## src/rtl/bus_pkg.sv

```systemverilog
// Shared types for the bus cycle sequencer: cycle kinds, T-states, status encoding.
// Latency: n/a (types and pure functions only).
// Backpressure: n/a.
package bus_pkg;

    typedef enum logic [2:0] {
        CYC_OF   = 3'd0,
        CYC_MR   = 3'd1,
        CYC_MW   = 3'd2,
        CYC_IOR  = 3'd3,
        CYC_IOW  = 3'd4,
        CYC_INTA = 3'd5,
        CYC_HALT = 3'd6,
        CYC_RSVD = 3'd7
    } cycle_t;

    typedef enum logic [2:0] {
        ST_IDLE  = 3'd0,
        ST_T1    = 3'd1,
        ST_T2    = 3'd2,
        ST_TW    = 3'd3,
        ST_T3    = 3'd4,
        ST_T4    = 3'd5,
        ST_THOLD = 3'd6,
        ST_THALT = 3'd7
    } tstate_t;

    typedef struct packed {
        logic s1;
        logic s0;
        logic iomn;
    } status_t;

    // S1/S0/IO-M encoding presented on the bus for each cycle kind.
    function automatic status_t cycle_status(cycle_t c);
        status_t st;
        case (c)
            CYC_OF:   st = '{s1: 1'b1, s0: 1'b1, iomn: 1'b0};
            CYC_MR:   st = '{s1: 1'b1, s0: 1'b0, iomn: 1'b0};
            CYC_MW:   st = '{s1: 1'b0, s0: 1'b1, iomn: 1'b0};
            CYC_IOR:  st = '{s1: 1'b1, s0: 1'b0, iomn: 1'b1};
            CYC_IOW:  st = '{s1: 1'b0, s0: 1'b1, iomn: 1'b1};
            CYC_INTA: st = '{s1: 1'b1, s0: 1'b1, iomn: 1'b1};
            default:  st = '{s1: 1'b0, s0: 1'b0, iomn: 1'b0};
        endcase
        return st;
    endfunction

    // Cycles whose T2..T3 assert RDn (INTA uses RDn as its strobe).
    function automatic logic uses_rd(cycle_t c);
        return (c == CYC_OF) || (c == CYC_MR) || (c == CYC_IOR) || (c == CYC_INTA);
    endfunction

    // Cycles that drive write data and assert WRn.
    function automatic logic is_write(cycle_t c);
        return (c == CYC_MW) || (c == CYC_IOW);
    endfunction

endpackage

```

## src/rtl/bus_wait_ctl.sv

```systemverilog
// Wait-state qualifier: forces MIN_WAIT TW states, then waits for READY.
// Latency: go_t3_o is combinational from the counter and ready_i.
// Backpressure: holds go_t3_o low while the counter is non-zero or READY is low.
module bus_wait_ctl #(
    parameter int MIN_WAIT = 0
) (
    input  logic clk,
    input  logic rst_n,
    input  logic load_i,
    input  logic run_i,
    input  logic ready_i,
    output logic go_t3_o
);

    localparam logic [2:0] WAIT_INIT = 3'(MIN_WAIT);

    logic [2:0] cnt_q, cnt_d;

    // Preload during T1; count down once per edge spent leaving T2 or TW.
    always_comb begin
        cnt_d = cnt_q;
        if (load_i) begin
            cnt_d = WAIT_INIT;
        end else if (run_i && (cnt_q != 3'd0)) begin
            cnt_d = cnt_q - 3'd1;
        end
    end

    // Counter register.
    always_ff @(posedge clk or negedge rst_n) begin
        if (!rst_n) begin
            cnt_q <= 3'd0;
        end else begin
            cnt_q <= cnt_d;
        end
    end

    assign go_t3_o = (cnt_q == 3'd0) && ready_i;

endmodule

```

## src/rtl/bus_cycle_unit.sv

```systemverilog
// 8085-style machine-cycle sequencer: T1/T2/[TW]/T3/[T4], HOLD and HALT handling.
// Latency: T1 on the edge that accepts req; done pulses the cycle after T3.
// Backpressure: bus_ready is low inside a cycle and whenever HOLD is requested.
module bus_cycle_unit
    import bus_pkg::*;
#(
    parameter int ADDR_W   = 16,
    parameter int DATA_W   = 8,
    parameter int MIN_WAIT = 0
) (
    input  logic              phi1,
    input  logic              resetn_in,
    input  logic              req,
    input  logic [2:0]        cyc_type,
    input  logic [ADDR_W-1:0] addr,
    input  logic [DATA_W-1:0] wdata,
    output logic              bus_ready,
    output logic              done,
    output logic [DATA_W-1:0] rd_data,
    input  logic              ready_in,
    input  logic              hold_in,
    output logic              hlda,
    output logic [7:0]        haddress,
    output logic [7:0]        ad_out,
    output logic              ad_oe,
    input  logic [7:0]        ad_in,
    output logic              ctl_oe,
    output logic              ALE,
    output logic              S0,
    output logic              S1,
    output logic              IOMn,
    output logic              RDn,
    output logic              WRn,
    output logic [2:0]        tstate
);

    tstate_t           state_q, state_d;
    cycle_t            typ_q, typ_d;
    logic [DATA_W-1:0] wdata_q, wdata_d;
    status_t           status_q, status_d;
    logic              ale_q, ale_d, rdn_q, rdn_d, wrn_q, wrn_d;
    logic              ad_oe_q, ad_oe_d, ctl_oe_q, ctl_oe_d, hlda_q, hlda_d;
    logic              done_q, done_d;
    logic [DATA_W-1:0] rd_data_q, rd_data_d;
    logic [7:0]        haddr_q, haddr_d, ad_out_q, ad_out_d;
    logic              accept, go_t3, in_strobe;

    // The only point where a new cycle may start; HOLD blocks acceptance.
    assign bus_ready = !hold_in &&
                       ((state_q == ST_IDLE) || (state_q == ST_THALT) || (state_q == ST_T4) ||
                        ((state_q == ST_T3) && (typ_q != CYC_OF)));
    assign accept    = req && bus_ready;

    bus_wait_ctl #(.MIN_WAIT(MIN_WAIT)) u_wait (
        .clk     (phi1),
        .rst_n   (resetn_in),
        .load_i  (state_q == ST_T1),
        .run_i   ((state_q == ST_T2) || (state_q == ST_TW)),
        .ready_i (ready_in),
        .go_t3_o (go_t3)
    );

    // Next-state logic; after a cycle's last T-state: new request, then HOLD, then idle.
    always_comb begin
        state_d = state_q;
        case (state_q)
            ST_IDLE, ST_THALT: begin
                if (accept)       state_d = ST_T1;
                else if (hold_in) state_d = ST_THOLD;
            end
            ST_T1:    state_d = (typ_q == CYC_HALT) ? ST_THALT : ST_T2;
            ST_T2,
            ST_TW:    state_d = go_t3 ? ST_T3 : ST_TW;
            ST_T3,
            ST_T4: begin
                if ((state_q == ST_T3) && (typ_q == CYC_OF)) state_d = ST_T4;
                else if (accept)                             state_d = ST_T1;
                else if (hold_in)                            state_d = ST_THOLD;
                else                                         state_d = ST_IDLE;
            end
            ST_THOLD: state_d = hold_in ? ST_THOLD : ST_IDLE;
            default:  state_d = ST_IDLE;
        endcase
    end

    // Registered pad values are derived from the state being entered at this edge.
    always_comb begin
        typ_d     = accept ? cycle_t'(cyc_type) : typ_q;
        wdata_d   = accept ? wdata : wdata_q;
        status_d  = accept ? cycle_status(cycle_t'(cyc_type)) : status_q;
        in_strobe = (state_d == ST_T2) || (state_d == ST_TW) || (state_d == ST_T3);
        ale_d     = (state_d == ST_T1);
        rdn_d     = !(in_strobe && uses_rd(typ_d));
        wrn_d     = !(in_strobe && is_write(typ_d));
        ad_oe_d   = (state_d == ST_T1) || (in_strobe && is_write(typ_d));
        ctl_oe_d  = (state_d != ST_THOLD);
        hlda_d    = (state_d == ST_THOLD);
        haddr_d   = haddr_q;
        ad_out_d  = ad_out_q;
        if (state_d == ST_T1) begin
            haddr_d  = addr[ADDR_W-1 -: 8];
            ad_out_d = addr[7:0];
        end else if ((state_d == ST_T2) && is_write(typ_d)) begin
            ad_out_d = wdata_d[7:0];
        end
        // T3 always ends the data phase of a non-HALT cycle, so that edge captures and reports.
        done_d    = (state_q == ST_T3);
        rd_data_d = rd_data_q;
        if ((state_q == ST_T3) && uses_rd(typ_q)) begin
            rd_data_d = DATA_W'(ad_in);
        end
    end

    // State and output registers; reset aborts any cycle in flight.
    always_ff @(posedge phi1 or negedge resetn_in) begin
        if (!resetn_in) begin
            state_q   <= ST_IDLE;
            typ_q     <= CYC_OF;
            wdata_q   <= '0;
            status_q  <= '0;
            ale_q     <= 1'b0;
            rdn_q     <= 1'b1;
            wrn_q     <= 1'b1;
            ad_oe_q   <= 1'b0;
            ctl_oe_q  <= 1'b1;
            hlda_q    <= 1'b0;
            done_q    <= 1'b0;
            rd_data_q <= '0;
            haddr_q   <= '0;
            ad_out_q  <= '0;
        end else begin
            state_q   <= state_d;
            typ_q     <= typ_d;
            wdata_q   <= wdata_d;
            status_q  <= status_d;
            ale_q     <= ale_d;
            rdn_q     <= rdn_d;
            wrn_q     <= wrn_d;
            ad_oe_q   <= ad_oe_d;
            ctl_oe_q  <= ctl_oe_d;
            hlda_q    <= hlda_d;
            done_q    <= done_d;
            rd_data_q <= rd_data_d;
            haddr_q   <= haddr_d;
            ad_out_q  <= ad_out_d;
        end
    end

    assign tstate   = state_q;
    assign done     = done_q;
    assign rd_data  = rd_data_q;
    assign hlda     = hlda_q;
    assign haddress = haddr_q;
    assign ad_out   = ad_out_q;
    assign ad_oe    = ad_oe_q;
    assign ctl_oe   = ctl_oe_q;
    assign ALE      = ale_q;
    assign S1       = status_q.s1;
    assign S0       = status_q.s0;
    assign IOMn     = status_q.iomn;
    assign RDn      = rdn_q;
    assign WRn      = wrn_q;

endmodule

```

## config.mk

```make
export PLATFORM = asap7
export DESIGN_NAME = bus_cycle_unit
export DESIGN_NICKNAME = d
export VERILOG_FILES = /design/src/rtl/bus_pkg.sv /design/src/rtl/bus_wait_ctl.sv /design/src/rtl/bus_cycle_unit.sv
export SDC_FILE = /design/constraint.sdc
export NUM_CORES = 1
export LEC_CHECK = 0
export BUFFER_PORTS_ARGS = -buffer_cell BUFx2_ASAP7_75t_R
export CORE_ASPECT_RATIO = 0.8
export CORE_MARGIN = 1.5
export CORE_UTILIZATION = 43
export CORNER = BC
export CTS_CLUSTER_DIAMETER = 20
export DETAILED_ROUTE_END_ITERATION = 8
export GPL_TIMING_DRIVEN = 0
export PLACE_DENSITY_LB_ADDON = 0.25
export SYNTH_ARGS = -nofsm -noshare
export SYNTH_HDL_FRONTEND = slang
export SYNTH_HIERARCHICAL = 1
export SYNTH_MINIMUM_KEEP_SIZE = 0
export SYNTH_SLANG_ARGS = --single-unit
```

## constraint.sdc

```tcl
# times in ps, capacitances in fF
create_clock -name phi1 -period 210 [get_ports phi1]
set_input_delay 42 -clock phi1 [delete_from_list [all_inputs] [get_ports phi1]]
set_output_delay 42 -clock phi1 [all_outputs]
set_load 1 [all_outputs]
```

==> results.cfg, run 1 <==
[synthesis]
syn-cell-area_um2 = 38.7
yosys_warnings = 33
syn_area_per_cell_um2 = 0.140
postSynthCellCount = 277
seq_area_frac_synth_pct = 49.9
synth_cell_types = 34
yosysMostFrequentCell = INVx1
async_flop_share_pct = 100
synthTopCellsByArea = DFFASRHQNx1, AO21x1, INVx1
synth_top_area_share_pct = 49.9
synth_seq_cells = 51
synth-main-ff-cell = DFFASRHQNx1
ys_top_cells_by_count = INVx1, DFFASRHQNx1, AO21x1, AND2x2
synth.largest_area_cell = DFFASRHQNx1

[clock_network]
clock-sinks = 51
cts_hold_buf = 0
clock-root-buffer = BUFx2
path_clk_slew_ps = 34
cts_max_level = 2
clockBufferDepth = 2
cts_tree = built
numCtsBuffers = 5
insertion_delay_ps = 42

[timing]
slew_violations = 0
post-route-period-util_pct = 110
grt_setup_unrepaired = true
finalCriticalPeriod_ps = 230
maxSlewHeadroom_pct = 43.1
hold_viol = 0
skew_ps = 3.97
max_freq_mhz = 4340
tightest_slew_ps = 182
setup_ws_ps = -20.4
finalSetupViolCount = 9

[die]
coreArea_um2 = 85.7
rows = 30
start_util_pct = 45.2
pin_count = 78
fp.dieW_um = 13.6
fp.dieH_um = 11.5
die_area_um2 = 156

[hold_path]
hold_path_class = primary input to flip-flop

[layout]
drive_gt1_share_pct = 42.0
utilization_pct = 59.2
multi_input_area_um2 = 15.9
final_cells = 481
final_area_um2 = 50.8
nets = 460
nFillCells = 479
seqCellArea_um2 = 19.3
area_growth_pct = 31.1
antennaDiodeCount = 0

[setup_path]
worst_ep_required_time_ps = 249
critical-path-slowest-cell = DFFASRHQNx1
worstPathArrival_ps = 269
startpoint_type = flip-flop
cpMostUsedCell = BUFx6f
cp_top_family = simple AND/OR/NAND/NOR gates
worst-path-buf-inv = 3
critPathKind = flip-flop to flip-flop
crit_fanout = 8
path_cells = BUFx6f, BUFx6f, INVx2, AND5x2, AO21x2, OR3x2, OR5x1, OA211x2
cp_slowest_stage_delay_ps = 47
endpoint_kind = flip-flop

[detailed_routing]
vias_per_cell = 5.93
drc_errors = 0
dr.pass1.iters = 4
antenna_left = 0
drtIter0Drc = 61
drt_wl_total_um = 803
wl_per_cell_um = 1.67
vias = 2852

[global_route]
grt_start_max_net_pins = 52
grt_pass1_vias = 2706
grtUsageTotal_pct = 6.17
grt_pass1_wl_mm = 1.26
overflow = 0

[outcome]
violations = setup timing
status = finished, violations left

[placed_design]
io_buffers = 77
placed_area_um2 = 48.2
dp_hpwl_um = 612
dp.cells = 463
pre_cts_ws_ps = -31.7
gp_congestion = 0.584

[pwr]
p_leak_nw = 25.6
worst_ir_drop_vdd_mv = 11.2
p_per_area_mw_per_mm2 = 39100

[run]
maxCapViolations = 0
## registers in the layout, summed over array words and instances, names as in the netlist, 3 cells and up
signal        cells
ad_out            8
haddress          8
rd_data           8
tstate            3
typ_q             3
u_wait/cnt_q      3
wdata_q           8
## cell usage in the layout, fill, tap and decap left out, types with 6 or more instances in the layout
cell / n
BUFx3: 9
OA211x2: 12
OR2x2: 10
BUFx2: 83
AND2x2: 24
OR5x1: 7
AO21x1: 33
DFFASRHQNx1: 51
AOI21x1: 6
TIEHIx1: 51
INVx2: 6
INVx1: 53
NAND2x1: 9
NOR2x1: 12
BUFx6f: 7
## logic make-up (layout without fill, tap and decap cells)
kind of cell	after synthesis	in the layout	synth area share, %
adder cells (fa/ha/maj)	2	2	0.678
other	2	51	0.226
buffers and inverters	70	165	9.94
flip-flops	51	51	49.9
AO/OA/AOI/OAI	64	64	17.1
AND/OR/NAND/NOR	88	88	22.2
## metrics by stage
step                      power (mW)  hold slack [ps]  TNS [ps]
after floorplan                 1.47             16.2      -136
after global placement          1.70             39.5      -229
after detailed placement        1.71             39.6      -239
after CTS                       1.95             6.70      -145
after global routing            2.06             5.11      -166
final                           1.98             7.30      -133
## per-layer routing
layer  global-route usage, %  routed length [um]  part of all wire, %
M5                      2.31                  40                  5.0
M4                      2.71                  84                   10
M2                      14.0                 325                   40
M7                         0                   0                    0
M6                         0                   0                    0
M3                      11.4                 353                   44
## layout make-up
class / instances / share of cell area [%]
Sequential cell: 51 / 38.1
Multi-Input combinational cell: 154 / 31.4
Timing Repair Buffer: 87 / 13.5
Inverter: 59 / 5.31
Tie cell: 51 / 4.39
Tap cell: 60 / 3.45
Buffer: 10 / 2.24
Clock buffer: 7 / 1.41
Clock inverter: 1 / 0.172
Timing Repair inverter: 1 / 0.115
## power by group
part           internal (mW)  switching, mW  total, mW  leakage, nW
Combinational          0.593          0.543       1.14         19.2
Clock                 0.0788          0.115      0.194        0.587
Sequential             0.576         0.0780      0.654         5.83
Total                   1.25          0.736       1.98         25.6
## final timing paths
| check | start | end | slack (ps) | cells past startpoint |
|---|---|---|---|---|
| min in group asynchronous | resetn_in | haddress[1]$_DFFE_PN0P_ | 23 | 1 |
| max in group asynchronous | resetn_in | ctl_oe$_DFF_PN1_ | 106 | 1 |
| setup / recovery | tstate[0]$_DFF_PN0_ | ad_out[1]$_DFFE_PN0P_ | -20 | 8 |
| hold reg to reg | IOMn$_DFFE_PN0P_ | IOMn$_DFFE_PN0P_ | 41 | 1 |
| hold / removal | ad_in[4] | rd_data[4]$_DFFE_PN0P_ | 7 | 2 |
| setup reg to reg | tstate[0]$_DFF_PN0_ | ad_out[1]$_DFFE_PN0P_ | -20 | 8 |
## timing repair
item                                   CTS  global route
endpoints found under the hold margin    0             0
gates resized for setup                  9             9
setup endpoints to repair               29            29
pin swaps                                6            13
gates cloned                             1             0
setup buffers                            8             2
Power figures use the tool's default switching activity.
==> inputs of run 2 (changes only) <==
--- a/config.mk
+++ b/config.mk
@@ -14,6 +14,7 @@
 export DETAILED_ROUTE_END_ITERATION = 8
 export GPL_TIMING_DRIVEN = 0
 export PLACE_DENSITY_LB_ADDON = 0.25
+export SETUP_SLACK_MARGIN = 5.0
 export SYNTH_ARGS = -nofsm -noshare
 export SYNTH_HDL_FRONTEND = slang
 export SYNTH_HIERARCHICAL = 1
==> results.cfg, run 2 (synthesized netlist as in run 1, its figures left out) <==
[outcome]
status = finished, violations left
violations = setup timing

[layout]
drive_gt1_share_pct = 42.8
antennaDiodeCount = 0
area_growth_pct = 35.0
utilization_pct = 61.0
final_cells = 490
final_common_cell = BUFx2
nets = 469
layout_common_cells = BUFx2, INVx1, DFFASRHQNx1, TIEHIx1, AO21x1
nFillCells = 479

[clock_network]
cts_hold_buf = 0
clock-sinks = 51
numCtsBuffers = 5
clockBufferDepth = 2
path_clk_slew_ps = 34
cts_max_level = 2
insertion_delay_ps = 42
cts_tree = built
clock-root-buffer = BUFx2

[setup_path]
cp_slowest_stage_delay_ps = 51
worstPathArrival_ps = 265
worst-path-buf-inv = 2
critPathKind = flip-flop to flip-flop
path_cells = BUFx6f, BUFx12f, NOR3x1, AO32x1, OR3x2, OR5x1, OA211x2
worst_ep_required_time_ps = 249
startpoint_type = flip-flop
critical-path-slowest-cell = DFFASRHQNx1
crit_fanout = 9
cp_top_family = simple AND/OR/NAND/NOR gates
reg2reg_slack_ps = -16
endpoint_kind = flip-flop

[timing]
setup_ws_ps = -16.0
skew_ps = 4.00
tightest_slew_ps = 185
finalSetupViolCount = 10
finalCriticalPeriod_ps = 226
slew_violations = 0
hold_viol = 0
hold_ws_ps = 7.57
maxSlewHeadroom_pct = 42.3
post-route-period-util_pct = 108
max_freq_mhz = 4430
grt_setup_unrepaired = true
finalSetupTns_ps = -107

[detailed_routing]
wl_per_cell_um = 1.69
wl_m4_um = 83
drt_wl_total_um = 827
drtIter0Drc = 40
drc_errors = 0
antenna_left = 0
dr.pass1.iters = 4
m3_length_um = 367
vias = 2897
vias_per_cell = 5.91
drt-m2-wl_um = 337

[die]
start_util_pct = 45.2
fp.dieH_um = 11.5
fp.dieW_um = 13.6
die_area_um2 = 156
rows = 30
coreArea_um2 = 85.7
pin_count = 78

[global_route]
grt.busiest_layer = M2
grt_pass1_vias = 2728
overflow = 0
grtUsageTotal_pct = 6.31
grt_pass1_wl_mm = 1.29
grt_use_m2_pct = 14.5
grt_start_max_net_pins = 52
use_m3_pct = 11.7
grt_use_m4_pct = 2.63

[pwr]
combPwrFrac_pct = 58.9
p_sw_uw = 749
swShare_pct = 36.3
p_leak_nw = 27.7
intPower_mw = 1.31
clkPwrFrac_pct = 9.4
seq_power_share_pct = 31.7
worst_ir_drop_vdd_mv = 11.7
p_per_area_mw_per_mm2 = 39400

[run]
maxCapViolations = 0

[placed_design]
pre_cts_ws_ps = -31.7
gp_congestion = 0.584
dp.cells = 463
io_buffers = 77
dp_hpwl_um = 612

[hold_path]
hold_path_class = primary input to flip-flop
-- run 2: cell count changes in the layout (fill, tap and decap cells not counted), sizes merged --
cell	previous run	this run
BUF	104	113
-- run 2: routing by layer --
metal,part of all wire [%],vias to the layer above
M5,4.6,0
M4,10,46
M6,0,0
M1,-,1148
M7,0,-
M3,44,165
M2,41,1538
-- run 2: final cells by class --
cell class | instances | area (um2) | share of cell area [%]
plain buffers | 10 | 1.52 | 2.90
clock buffers | 7 | 0.714 | 1.37
clock inverters | 1 | 0.0875 | 0.167
inverters | 59 | 2.71 | 5.19
multi-input cells | 154 | 15.7 | 30.1
flip-flops and latches | 51 | 19.3 | 37.0
well taps | 60 | 1.75 | 3.35
tie cells | 51 | 2.23 | 4.27
repair buffers | 96 | 8.16 | 15.6
repair inverters | 1 | 0.0583 | 0.112
-- run 2: path summary, 6_finish.rpt --
path                                startpoint                      end  cells past startpoint
hold reg to reg               IOMn$_DFFE_PN0P_         IOMn$_DFFE_PN0P_                      1
setup / recovery           tstate[2]$_DFF_PN0_    ad_out[1]$_DFFE_PN0P_                      7
hold / removal                        ad_in[4]   rd_data[4]$_DFFE_PN0P_                      2
setup reg to reg           tstate[2]$_DFF_PN0_    ad_out[1]$_DFFE_PN0P_                      7
min in group asynchronous            resetn_in  haddress[1]$_DFFE_PN0P_                      1
max in group asynchronous            resetn_in         ctl_oe$_DFF_PN1_                      1
-- run 2: worst reg2reg max path: stages (launching register included) --
cell         delay (ps)
DFFASRHQNx1          51
BUFx6f               17
BUFx12f              13
NOR3x1               11
AO32x1               34
OR3x2                36
OR5x1                34
OA211x2              28
-- run 2: metrics by stage --
step                total power [mW]  cell area, um2
global placement                1.70            48.2
finish                          2.06            52.3
global route                    2.14            52.3
floorplan                       1.47            40.9
CTS                             1.99            50.9
detailed placement              1.71            48.2
-- run 2: power groups by stage --
stage | clock network (mW) | logic, mW | registers [mW]
floorplan | 0 | 0.801 | 0.665
global placement | 0 | 1.03 | 0.670
detailed placement | 0 | 1.03 | 0.673
CTS | 0.199 | 1.14 | 0.655
global route | 0.206 | 1.27 | 0.663
finish | 0.194 | 1.21 | 0.653
-- run 2: what timing repair did --
item,CTS,global route
setup buffers,12,5
cloned,3,0
pin swaps,9,17
resized for setup,21,16
setup endpoints to repair,32,36
==> inputs of run 3 (changes only) <==
--- a/config.mk
+++ b/config.mk
@@ -13,7 +13,7 @@
 export CTS_CLUSTER_DIAMETER = 20
 export DETAILED_ROUTE_END_ITERATION = 8
 export GPL_TIMING_DRIVEN = 0
-export PLACE_DENSITY_LB_ADDON = 0.25
+export PLACE_DENSITY_LB_ADDON = 0.05
 export SETUP_SLACK_MARGIN = 5.0
 export SYNTH_ARGS = -nofsm -noshare
 export SYNTH_HDL_FRONTEND = slang
==> results.cfg, run 3 (synthesized netlist as in run 1, its figures left out) <==
[outcome]
status = finished, violations left
violations = setup timing

[clock_network]
path_clk_slew_ps = 35
numCtsBuffers = 5
clock-root-buffer = BUFx2
cts_max_level = 2
insertion_delay_ps = 42
cts_hold_buf = 0
clockBufferDepth = 2
cts_tree = built
clock-sinks = 51

[detailed_routing]
m3_length_um = 380
dr.pass1.iters = 3
vias = 2951
wl_m4_um = 85
drt_wl_total_um = 854
vias_per_cell = 5.99
drtIter0Drc = 66
antenna_left = 0
drc_errors = 0
drt-m2-wl_um = 351
wl_per_cell_um = 1.73

[hold_path]
hold_path_class = primary input to flip-flop

[placed_design]
dp_hpwl_um = 608
io_buffers = 77
gp_congestion = 0.528
pre_cts_ws_ps = -32.7
placed_area_um2 = 48.2

[pwr]
totalPowerFinal_mw = 2.09
p_per_area_mw_per_mm2 = 39700
worst_ir_drop_vdd_mv = 17.4
p_leak_nw = 28.8

[layout]
final_area_um2 = 52.7
layout_common_cells = BUFx2, INVx1, DFFASRHQNx1, TIEHIx1, AO21x1
final_common_cell = BUFx2
drive_gt1_share_pct = 43.4
antennaDiodeCount = 0
nFillCells = 507
seqCellArea_um2 = 19.3
area_growth_pct = 36.1
multi_input_area_um2 = 16.0
nets = 472

[timing]
finalCriticalPeriod_ps = 228
tightest_slew_ps = 184
slew_violations = 0
maxSlewHeadroom_pct = 42.6
setup_ws_ps = -17.8
finalSetupViolCount = 13
hold_ws_ps = 7.54
grt_setup_unrepaired = true
max_freq_mhz = 4390
post-route-period-util_pct = 108
skew_ps = 4.01
hold_viol = 0
finalSetupTns_ps = -131

[setup_path]
startpoint_type = flip-flop
cp_slowest_stage_delay_ps = 53
critical-path-slowest-cell = DFFASRHQNx1
worstPathArrival_ps = 269
critPathKind = flip-flop to flip-flop
crit_fanout = 9
endpoint_kind = flip-flop
cp_top_family = simple AND/OR/NAND/NOR gates
worst-path-buf-inv = 2
cpMostUsedCell = BUFx6f
path_cells = BUFx6f, BUFx6f, AND5x1, AO21x2, OR3x2, OR5x1, OA211x2
worst_ep_required_time_ps = 251

[die]
fp.dieH_um = 11.5
start_util_pct = 45.2
pin_count = 78
fp.dieW_um = 13.6
coreArea_um2 = 85.7
rows = 30
die_area_um2 = 156

[global_route]
grt_start_max_net_pins = 52
grt_use_m2_pct = 15.5
overflow = 0
grt_use_m4_pct = 2.76
grtUsageTotal_pct = 6.35
grt.busiest_layer = M2
use_m3_pct = 11.1
grt_pass1_vias = 2647
grt_pass1_wl_mm = 1.29

[run]
maxCapViolations = 0
==> run 3: cell types whose count changed in the layout (fill, tap and decap cells not counted), moves of 3 or more <==
cell / change
BUFx6f: +10
AND2x4: +3
BUFx12f: -4
AND2x2: -3
==> run 3: area by class of cell <==
type / count / share of cell area (%)
tie: 51 / 4.23
clock inverter: 1 / 0.138
inverter: 59 / 5.12
multi-input combinational: 154 / 30.3
clock buffer: 7 / 1.47
buffer: 10 / 2.85
tap: 60 / 3.32
timing repair buffer: 99 / 15.8
timing repair inverter: 1 / 0.111
sequential: 51 / 36.7
==> run 3: layer usage <==
layer | part of all wire, % | vias up
M5 | 4.4 | 0
M6 | 0 | 0
M7 | 0 | -
M2 | 41 | 1582
M1 | - | 1154
M4 | 10 | 42
M3 | 44 | 173
==> run 3: what timing repair did <==
| item | 4_1_cts | 5_1_grt |
|---|---|---|
| setup buffers | 8 | 10 |
| gates cloned | 2 | 3 |
| gates resized for setup | 15 | 34 |
| endpoints found under the setup margin | 33 | 32 |
| pin swaps | 7 | 11 |
==> run 3: per-stage QoR <==
stage	util, %	std cells
final	61.5	493
after global routing	61.5	493
after CTS	58.7	481
after detailed placement	56.3	463
after global placement	56.3	463
after floorplan	-	326
==> run 3: worst paths after layout <==
kind	from	end	slack (ps)	cells past startpoint
min in group asynchronous	resetn_in	haddress[1]$_DFFE_PN0P_	24	1
hold reg to reg	IOMn$_DFFE_PN0P_	IOMn$_DFFE_PN0P_	41	1
setup / recovery	tstate[2]$_DFF_PN0_	ad_out[4]$_DFFE_PN0P_	-18	7
hold / removal	ad_in[2]	rd_data[2]$_DFFE_PN0P_	8	2
setup reg to reg	tstate[2]$_DFF_PN0_	ad_out[4]$_DFFE_PN0P_	-18	7
max in group asynchronous	resetn_in	RDn$_DFF_PN1_	108	1
==> run 3: power by group <==
part	switching, mW	total [mW]	internal (mW)
clock	0.120	0.209	0.0896
combinational	0.562	1.23	0.663
sequential	0.0781	0.654	0.576
total	0.760	2.09	1.33
